**src/rtl/large_xor_arb_if.sv**
```systemverilog
// Handshake and data bundle between two operand requesters, the shared XOR
// arbiter and the result consumer.
interface large_xor_arb_if #(
    parameter int WIDTH = 13,
    parameter int CNTW  = 8
);
    logic [1:0]       req_valid;
    logic [1:0]       req_ready;
    logic [WIDTH-1:0] a0;
    logic [WIDTH-1:0] b0;
    logic [WIDTH-1:0] a1;
    logic [WIDTH-1:0] b1;
    logic             out_valid;
    logic             out_ready;
    logic [WIDTH-1:0] out_data;
    logic             out_id;
    logic             out_zero;
    logic [CNTW-1:0]  cnt0;
    logic [CNTW-1:0]  cnt1;

    modport master (
        output req_valid, a0, b0, a1, b1, out_ready,
        input  req_ready, out_valid, out_data, out_id, out_zero, cnt0, cnt1
    );

    modport slave (
        input  req_valid, a0, b0, a1, b1, out_ready,
        output req_ready, out_valid, out_data, out_id, out_zero, cnt0, cnt1
    );
endinterface

```
**src/rtl/large_xor_arb.sv**
```systemverilog
// Two requesters share one XOR unit under round-robin arbitration; the result
// sits in a one-entry output register, and completions are counted per requester.
module large_xor_arb #(
    parameter int WIDTH = 13,
    parameter int CNTW  = 8
) (
    input  logic           clk,
    input  logic           rst_n,
    large_xor_arb_if.slave bus
);
    typedef enum logic {EMPTY, FULL} state_e;

    state_e           state_q, state_d;
    logic [WIDTH-1:0] out_data_q, out_data_d;
    logic             out_id_q, out_id_d;
    logic             out_zero_q, out_zero_d;
    logic             rr_last_q, rr_last_d;
    logic [CNTW-1:0]  cnt0_q, cnt0_d;
    logic [CNTW-1:0]  cnt1_q, cnt1_d;

    logic             free;
    logic             grant_valid;
    logic             grant_id;
    logic             transfer;
    logic             handshake;
    logic [WIDTH-1:0] op_a;
    logic [WIDTH-1:0] op_b;

    // A tie goes to whichever requester did not win last; reset gates every grant.
    always_comb begin
        grant_valid = (bus.req_valid != 2'b00);
        grant_id    = 1'b0;
        if (bus.req_valid == 2'b11) begin
            grant_id = ~rr_last_q;
        end else if (bus.req_valid[1]) begin
            grant_id = 1'b1;
        end
        free     = (state_q == EMPTY) || bus.out_ready;
        transfer = rst_n && free && grant_valid;
        bus.req_ready = 2'b00;
        if (transfer) begin
            bus.req_ready = grant_id ? 2'b10 : 2'b01;
        end
        op_a = grant_id ? bus.a1 : bus.a0;
        op_b = grant_id ? bus.b1 : bus.b0;
    end

    always_comb begin
        state_d    = state_q;
        out_data_d = out_data_q;
        out_id_d   = out_id_q;
        out_zero_d = out_zero_q;
        rr_last_d  = rr_last_q;
        if (transfer) begin
            state_d    = FULL;
            out_data_d = op_a ^ op_b;
            out_id_d   = grant_id;
            out_zero_d = (op_a == op_b);
            rr_last_d  = grant_id;
        end else if (free) begin
            state_d = EMPTY;
        end
    end

    always_comb begin
        handshake = (state_q == FULL) && bus.out_ready;
        cnt0_d    = cnt0_q;
        cnt1_d    = cnt1_q;
        if (handshake) begin
            if (out_id_q) begin
                cnt1_d = cnt1_q + CNTW'(1);
            end else begin
                cnt0_d = cnt0_q + CNTW'(1);
            end
        end
    end

    always_ff @(posedge clk or negedge rst_n) begin
        if (!rst_n) begin
            state_q    <= EMPTY;
            out_data_q <= '0;
            out_id_q   <= 1'b0;
            out_zero_q <= 1'b0;
            rr_last_q  <= 1'b1;
            cnt0_q     <= '0;
            cnt1_q     <= '0;
        end else begin
            state_q    <= state_d;
            out_data_q <= out_data_d;
            out_id_q   <= out_id_d;
            out_zero_q <= out_zero_d;
            rr_last_q  <= rr_last_d;
            cnt0_q     <= cnt0_d;
            cnt1_q     <= cnt1_d;
        end
    end

    assign bus.out_valid = (state_q == FULL);
    assign bus.out_data  = out_data_q;
    assign bus.out_id    = out_id_q;
    assign bus.out_zero  = out_zero_q;
    assign bus.cnt0      = cnt0_q;
    assign bus.cnt1      = cnt1_q;
endmodule
```
**src/flat_wrapper.sv**
```systemverilog
// flat-port wrapper written by rule: the top's interface ports become plain ports
module large_xor_arb_flat 
#(
    parameter int WIDTH = 13,
    parameter int CNTW  = 8
)
  (clk, rst_n, bus_req_valid, bus_a0, bus_b0, bus_a1, bus_b1, bus_out_ready, bus_req_ready, bus_out_valid, bus_out_data, bus_out_id, bus_out_zero, bus_cnt0, bus_cnt1);
  large_xor_arb_if #(.WIDTH(WIDTH), .CNTW(CNTW)) bus_i ();
  input  logic clk;
  input  logic rst_n;
  input wire logic [$bits(bus_i.req_valid)-1:0] bus_req_valid;
  input wire logic [$bits(bus_i.a0)-1:0] bus_a0;
  input wire logic [$bits(bus_i.b0)-1:0] bus_b0;
  input wire logic [$bits(bus_i.a1)-1:0] bus_a1;
  input wire logic [$bits(bus_i.b1)-1:0] bus_b1;
  input wire logic [$bits(bus_i.out_ready)-1:0] bus_out_ready;
  output wire logic [$bits(bus_i.req_ready)-1:0] bus_req_ready;
  output wire logic [$bits(bus_i.out_valid)-1:0] bus_out_valid;
  output wire logic [$bits(bus_i.out_data)-1:0] bus_out_data;
  output wire logic [$bits(bus_i.out_id)-1:0] bus_out_id;
  output wire logic [$bits(bus_i.out_zero)-1:0] bus_out_zero;
  output wire logic [$bits(bus_i.cnt0)-1:0] bus_cnt0;
  output wire logic [$bits(bus_i.cnt1)-1:0] bus_cnt1;
  assign bus_i.req_valid = bus_req_valid;
  assign bus_i.a0 = bus_a0;
  assign bus_i.b0 = bus_b0;
  assign bus_i.a1 = bus_a1;
  assign bus_i.b1 = bus_b1;
  assign bus_i.out_ready = bus_out_ready;
  assign bus_req_ready = bus_i.req_ready;
  assign bus_out_valid = bus_i.out_valid;
  assign bus_out_data = bus_i.out_data;
  assign bus_out_id = bus_i.out_id;
  assign bus_out_zero = bus_i.out_zero;
  assign bus_cnt0 = bus_i.cnt0;
  assign bus_cnt1 = bus_i.cnt1;
  large_xor_arb #(.WIDTH(WIDTH), .CNTW(CNTW)) u_core (.clk(clk), .rst_n(rst_n), .bus(bus_i));
endmodule
```
**config.mk**
```make
export PLATFORM = asap7
export DESIGN_NAME = large_xor_arb_flat
export DESIGN_NICKNAME = d
export VERILOG_FILES = /design/src/rtl/large_xor_arb_if.sv /design/src/rtl/large_xor_arb.sv /design/src/flat_wrapper.sv
export SDC_FILE = /design/constraint.sdc
export NUM_CORES = 1
export LEC_CHECK = 0
export BUFFER_PORTS_ARGS = -buffer_cell BUFx2_ASAP7_75t_R
export CORE_ASPECT_RATIO = 0.75
export CORE_MARGIN = 3
export CORE_UTILIZATION = 45
export CORNER = TC
export CTS_CLUSTER_SIZE = 24
export DETAILED_ROUTE_END_ITERATION = 12
export PLACE_DENSITY = 0.88
export SYNTH_ARGS = -nofsm -noshare
export SYNTH_HDL_FRONTEND = slang
export SYNTH_SLANG_ARGS = --single-unit
```
**constraint.sdc**
```tcl
# times in ps, capacitances in fF
create_clock -name clk -period 240 [get_ports clk]
set_input_delay 12 -clock clk [delete_from_list [all_inputs] [get_ports clk]]
set_output_delay 12 -clock clk [all_outputs]
set_load 0.5 [all_outputs]
```
==> metrics.md, run 1 <==
| Metric | Value |
|---|---|
| CTS Buffer Depth | 2 |
| Post-route cell area | 42.7 µm² |
| Worst hold path class | in -> async |
| Peak VDD IR | 0.00477 V |
| Port Buf Inserts | 90 |
| WL M2 | ~270 µm |
| Seq/Total Area, Yosys | 42.6% |
| Cell Count, Final, Fillers Out | roughly 400 |
| Die width | between 15 and 20 µm |
| Largest net degree at the start of global routing | 34 |
| Fraction of registers with async set/reset | 100% |
| Core Area | roughly 63 µm² |
| Worst path required time | 273 ps |
| Num rows | 25 |
| DIE AREA | approximately 200 µm² |
| Skew-Pair Late Insertion Delay | 51 ps |
| Most common cell after layout, fill and taps aside | BUFx2 |
| N_diodes | 0 |
| Skew final | 3.98 ps |
| Pre-Repair DR Iteration Count | 3 |
| Slew HR | 68.8% |
| RePlAce Congestion | roughly 0.54 |
| Most frequent cells in the layout | 97 x BUFx2, 34 x INVx1, 34 x XNOR2x2 |
| Max cap viols | 0 |
| M4 wire len | 141 µm |
| Vias in the first global route | between 2000 and 2500 |
| CTS H-tree lvls | 2 |
| Root Driver | BUFx2 |
| Reg2reg setup slack | -6 ps |
| Area leader, netlist | DFFASRHQNx1 |
| Post-Synthesis Cells | 197 |
| Crit path DAT | 280 ps |
| FF+latch count, synth | 33 |
| CP Capture Type | flip-flop |
| Routed vias | between 2000 and 2500 |
| GRT Util Overall | 4.93% |
| Yosys cell types | 26 |
| Routed wire length | 819 µm |
| TritonCTS Sinks | 33 |
| Worst Tran Pin Value | 99.8 ps |
| Area growth syn-to-layout | 45.4% |
| Post-Syn Area | 29.3 µm² |
| Dpl cell area | 39.9 µm² |
| Minimum clock period | 246 ps |
| P_leak | 30.6 nW |
| Power density over the cells | 15500 nW/µm² |
| Max Clk Rate | 4060 MHz |
| Filler instances | 342 |
| Drt via density | 5.68 |
| Fin crit share | 103% |
| Final setup viols | 8 |
| Global-route wire length before repair | 1200 µm |
| Synthesis Warnings | 1 |
| RSZ-0062 raised after global routing | true |
| ANT nets after route | 0 |
| Synthesized area per cell | 0.149 µm² |
| Num CTS Buffers | 5 |
| Final net count | 413 |
| IO Count | 91 |
| Drt initial violations | 11 |
| Most used DFF post-synth | DFFASRHQNx1 |
| Global route overflow | 0 |
| Fin worst setup slack | -6.35 ps |
| Slew Limit Fails | 0 |
| Synth top area share | 42.6% |
| CP Launch Type | flip-flop |
| CP Class | reg -> reg |
| Routed wl M3 | roughly 320 µm |
| Cells after DPL | 381 |
| Place WS | -7.44 ps |
| Hold Fails Final Rpt | 0 |
| Post-Route Setup TNS | -29.5 ps |
| Die H | 13.0 µm |
| Failing checks | setup timing |
| Fin util | a little under 70% |
| Post-DR wirelength/cell | around 2.0 µm |
| Clock-pin slew on the worst setup and hold paths | 31 ps |
| Status | complete, but fails checks |
| HPWL Detailed | a little over 700 µm |
| Initial Util | 46.8% |
| Number of remaining DRC errors | 0 |
| Synth area leaders | DFFASRHQNx1 43%, XNOR2x2 19%, AND2x2 5.7%, INVx1 5.2%, AOI211x1 4.2% |
| TritonCTS clock tree | done |
| Share of cells above drive strength 1 | 55.5% |
| Critical-path maximum fanout | 3 |
-- registers in the layout (all words and copies together), names as in the netlist --
register              count
u_core.bus.out_data      13
u_core.bus.out_zero       1
u_core.bus.out_valid      1
u_core.bus.cnt1           8
u_core.rr_last_q          1
u_core.bus.out_id         1
u_core.bus.cnt0           8
-- path summary, 6_finish.rpt --
kind	to	from	cells after the start
setup / recovery	u_core.bus.cnt0[7]	u_core.bus.out_id	5
hold / removal	u_core.bus.cnt0[3]	rst_n	3
setup reg to reg	u_core.bus.cnt0[7]	u_core.bus.out_id	5
hold reg to reg	u_core.bus.out_data[7]	u_core.bus.out_data[7]	1
max in group asynchronous	u_core.rr_last_q	rst_n	3
min in group clk	u_core.bus.out_data[2]	bus_a0[2]	4
-- area by class of cell --
cell class | count | area (µm²) | share of cell area [%]
Sequential cell | 33 | 12.5 | 29.3
Inverter | 36 | 1.62 | 3.79
Clock inverter | 1 | 0.0729 | 0.171
Tie cell | 33 | 1.44 | 3.38
Timing Repair Buffer | 125 | 10.0 | 23.5
Multi-Input combinational cell | 122 | 14.9 | 35.0
Tap cell | 50 | 1.46 | 3.42
Clock buffer | 7 | 0.612 | 1.44
-- cells in the mapped netlist (all sizes together) (2+ instances only) --
| master | number |
|---|---|
| NAND2 | 2 |
| OAI21 | 9 |
| OA21 | 4 |
| AO21 | 11 |
| AND3 | 7 |
| AND2 | 19 |
| AND5 | 2 |
| DFFASRHQN | 33 |
| NOR2 | 2 |
| OR4 | 4 |
| OR3 | 8 |
| AOI21 | 2 |
| BUF | 5 |
| XNOR2 | 37 |
| AOI211 | 7 |
| INV | 36 |
| OA211 | 2 |
-- per-layer routing --
| metal | vias up | part of all wire, % | GRT usage (%) |
|---|---|---|---|
| M7 | - | 0 | 0 |
| M6 | 0 | 0 | 0 |
| M5 | 0 | 9.9 | 3.05 |
| M4 | 59 | 17 | 4.15 |
| M3 | 171 | 39 | 8.33 |
| M2 | 1165 | 33 | 9.07 |
| M1 | 916 | - | - |
-- through the flow --
step / hold slack, ps / power (W)
floorplan: -14.7 / 0.000432
global placement: 49.2 / 0.000553
detailed placement: 49.2 / 0.000557
CTS: 2.89 / 0.000662
global route: 0.0745 / 0.000690
finish: 4.02 / 0.000660
-- what timing repair did --
item | CTS | global route
hold buffers | 3 | 0
gates cloned | 0 | 0
setup buffers | 8 | 7
endpoints found under the hold margin | 33 | 0
setup endpoints to repair | 9 | 15
pin swaps | 7 | 8
resized for setup | 10 | 3
-- cell families after synthesis --
| logic type | Yosys count | synth area share, % |
|---|---|---|
| AOI/OAI and AO/OA | 37 | 15.0 |
| xor gates and xnor gates | 38 | 20.9 |
| buffers and inverters | 41 | 6.71 |
| DFF | 33 | 42.6 |
| other | 1 | 0.149 |
| and+or+nand+nor | 47 | 14.6 |
-- critical path, cell delays in order (launching register included) --
cell and delay, ps:
DFFASRHQNx1 74, INVx3 11, OR4x1 38, OR5x1 52, OR3x1 39, XNOR2x1 14
-- power breakdown --
part	total [W]	leakage (nW)	internal, W	switching [W]
clock network	0.0000950	0.725	0.0000408	0.0000542
registers	0.000270	5.83	0.000226	0.0000447
logic	0.000295	24.1	0.000178	0.000116
total	0.000660	30.6	0.000445	0.000215
Note: power is estimated with default switching activity, not from simulation.
==> inputs of run 2 (changes only) <==
Settings changed: ABC_AREA set to 1, CORE_UTILIZATION 45 to 47, PLACE_DENSITY 0.88 to 0.89.
==> metrics.md, run 2 <==
| Metric | Value |
|---|---|
| Sequential Area | 12.5 µm² (unchanged) |
| Core Area | 67.9 µm² (+8.2%) |
| Drt via density | 5.62 (-1.1%) |
| Worst Tran Pin Value | 108 ps (+8.12 ps) |
| Fin util | 65.7% (-2.3 points) |
| Skew-Pair Late Insertion Delay | 52 ps (about the same) |
| Worst R2R End | u_core.bus.out_zero |
| Filler instances | 388 (+13%) |
| Worst path required time | 228 ps (-45 ps) |
| Routed vias | 2365 (+2.3%) |
| Critical-path maximum fanout | 3 (unchanged) |
| Yosys cell types | 24 (-7.7%) |
| RePlAce Congestion | 0.551 (+2.9%) |
| Die H | 13.3 µm (+2.3%) |
| Post-DR wirelength/cell | 1.93 µm (-3.9%) |
| M3 GRT Util | 7.82% (-0.51 points) |
| Share of cells above drive strength 1 | 48.2% (-7.2 points) |
| Post-Syn Area | 33.3 µm² (+13%) |
| Routed wl M3 | 328 µm (+1.5%) |
| Sw frac | 36.2% (+3.5 points) |
| Worst hold path class | in -> async |
| Reg2reg path depth | 9 (+4) |
| Synth area leaders | DFFASRHQNx1 38%, XNOR2x2 8.7%, XOR2x2 7.7%, NAND2x1 6.3%, OAI21x1 6.0% |
| Clock Power Share | 18.6% (+4.2 points) |
| Largest net degree at the start of global routing | 34 (unchanged) |
| Hold Fails Final Rpt | 0 (unchanged) |
| Initial Util | 49.0% (+2.2 points) |
| Area leader, netlist | DFFASRHQNx1 |
| Max Clk Rate | 4340 MHz (+7.0%) |
| Pre-Repair DR Iteration Count | 2 (-1) |
| Num CTS Buffers | 5 (unchanged) |
| FF+latch count, synth | 33 (unchanged) |
| Global Route M2 Usage | 7.58% (-1.5 points) |
| GRT Util Overall | 4.74% (-0.19 points) |
| Minimum clock period | 230 ps (-16.1 ps) |
| CP Class | reg -> out |
| HPWL Detailed | 727 µm (+2.5%) |
| Top post-synthesis cells by count | 33 x DFFASRHQNx1, 32 x INVx1, 24 x NAND2x1, 18 x NOR2x1, 18 x XNOR2x2 |
| Busiest grt layer | M3 |
| Root Driver | BUFx2 |
| Post-Synthesis Cells | 228 (+16%) |
| ANT nets after route | 0 (unchanged) |
| Fin crit share | 95.9% (-6.7 points) |
| CP Capture Type | primary output |
| Combinational fraction of design power | 44.5% (about the same) |
| Area of the multi-input gates | 18.1 µm² (+21%) |
| TritonCTS Sinks | 33 (unchanged) |
| Num rows | 26 (+4.0%) |
| Most common cell after layout, fill and taps aside | BUFx2 |
| TritonCTS clock tree | done |
| Status | completed |
| DIE AREA | 209 µm² (+4.9%) |
| P_leak | 31.3 nW (+2.1%) |
| Power density over the cells | 14400 nW/µm² (-6.6%) |
| Routed wire length | 814 µm (-0.61%) |
| Seq/Total Area, Yosys | 37.6% (-5.0 points) |
| Slew HR | 66.3% (-2.5 points) |
| Slew Limit Fails | 0 (unchanged) |
| Most used DFF post-synth | DFFASRHQNx1 |
| Reg2reg setup slack | 10 ps (+16 ps) |
| Synth top area share | 37.6% (-5.0 points) |
| WL M2 | 226 µm (-17%) |
| Clock-pin slew on the worst setup and hold paths | 29 ps (-2 ps) |
| PnR Total Power | 0.000644 W (-2.3%) |
| Skew final | 4.82 ps (+0.838 ps) |
| Register share of total power | 36.9% (-4.1 points) |
| Most frequent cells in the layout | 97 x BUFx2, 33 x DFFASRHQNx1, 33 x TIEHIx1 |
| Global route overflow | 0 (unchanged) |
| Area growth syn-to-layout | 34.1% |
| Synthesized area per cell | 0.146 µm² (-2.0%) |
| Drt initial violations | 14 (+3) |
| M4 wire len | 145 µm (+2.8%) |
| Final setup viols | 0 (-8) |
| FF-to-FF Start | u_core.rr_last_q |
| Pint | 0.000411 W (-7.5%) |
| CTS H-tree lvls | 2 (unchanged) |
| CTS Buffer Depth | 2 (unchanged) |
| M4 Use GR | 4.35% (+0.19 points) |
| Die width | 15.7 µm (+2.6%) |
| Final net count | 425 (+2.9%) |
| Max cap viols | 0 (unchanged) |
| IO Count | 91 (unchanged) |
| Vias in the first global route | 2353 (+2.6%) |
| Max reg flops | 13 (unchanged) |
| Port Buf Inserts | 90 (unchanged) |
| Sw power | 0.000233 W (+8.3%) |
| N_diodes | 0 (unchanged) |
| Fraction of registers with async set/reset | 100% (unchanged) |
| Post-Route Setup TNS | 0 ps (+29.5 ps) |
| Global-route wire length before repair | 1220 µm (+2.4%) |
| Peak VDD IR | 0.00505 V (+5.8%) |
| Synthesis Warnings | 1 (unchanged) |
| Count leader, synth | DFFASRHQNx1 |
| Number of remaining DRC errors | 0 (unchanged) |
| CP Launch Type | flip-flop |
| RSZ-0062 raised after global routing | false |
| Crit path DAT | 218 ps (-61 ps) |
[run 2: changes by cell type after synthesis, sizes merged, moves of 5 or more]
cell	previous run	this run
NOR2	2	18
AND2	19	6
OR3	8	0
XNOR2	37	18
XOR2	1	18
AOI21	2	7
NAND2	2	32
NOR3	0	6
OAI21	9	17
AOI211	7	0
[run 2: logic make-up (layout without fill, tap and decap cells)]
kind of cell	count (synthesis)	after routing	synth area share (%)
compound gates	42	42	13.3
xor+xnor	36	36	17.4
buf+inv	45	154	8.11
flops	33	33	37.6
other cells	1	33	0.131
simple gates	71	71	23.4
[run 2: timing repair]
item                       in CTS  in global routing
hold endpoints to repair       33                  0
resized for setup               2                  1
hold buffers                    2                  0
setup endpoints to repair       2                  2
setup buffers                   3                  4
pin swaps                       1                  3
[run 2: worst max path at each step]
stage | cells after the start | start | slack, ps | to
final | 4 | u_core.bus.out_valid | 10 | bus_req_ready[1]
after global routing | 4 | u_core.bus.out_valid | 0.5 | bus_req_ready[1]
after CTS | 4 | u_core.rr_last_q | 1 | bus_req_ready[1]
after detailed placement | 8 | u_core.rr_last_q | 11 | u_core.bus.out_zero
after global placement | 8 | u_core.rr_last_q | 15 | u_core.bus.out_zero
after floorplan | 6 | u_core.bus.out_valid | 11 | u_core.bus.cnt0[5]
[run 2: routing by layer]
layer	share of wire [%]	up-vias
M1	-	939
M2	28	1210
M3	40	153
M4	18	61
M5	14	2
M6	0	0
M7	0	-
[run 2: final cells by class]
type	instances	area share [%]
multi-input combinational	149	40.5
sequential	33	28.0
timing repair buffer	107	18.6
inverter	39	4.12
tap	52	3.40
tie	33	3.24
clock buffer	8	2.06
[run 2: power groups by stage]
| stage | combinational (W) | sequential [W] | clock, W |
|---|---|---|---|
| 3_5_place_dp | 0.000286 | 0.000243 | 0 |
| 6_report | 0.000287 | 0.000238 | 0.000120 |
| 2_1_floorplan | 0.000194 | 0.000239 | 0 |
| 4_1_cts | 0.000290 | 0.000238 | 0.000120 |
| 5_1_grt | 0.000307 | 0.000241 | 0.000126 |
| 3_3_place_gp | 0.000281 | 0.000242 | 0 |
[run 2: worst max-delay path, cell delays in order (launching register included)]
cell,delay (ps)
DFFASRHQNx1,78
OAI21x1,33
BUFx6f,25
NOR2x2,10
BUFx2,21
[run 2: stage by stage]
| step | instance area (µm²) | hold WS [ps] | setup WS [ps] | cells |
|---|---|---|---|---|
| floorplan | 34.7 | -14.7 | 11.4 | 260 |
| global route | 44.6 | 1.62 | 0.491 | 421 |
| global placement | 42.8 | 46.9 | 14.8 | 404 |
| finish | 44.6 | 0.499 | 9.75 | 421 |
| CTS | 44.1 | 2.56 | 1.08 | 417 |
| detailed placement | 42.8 | 47.8 | 11.0 | 404 |
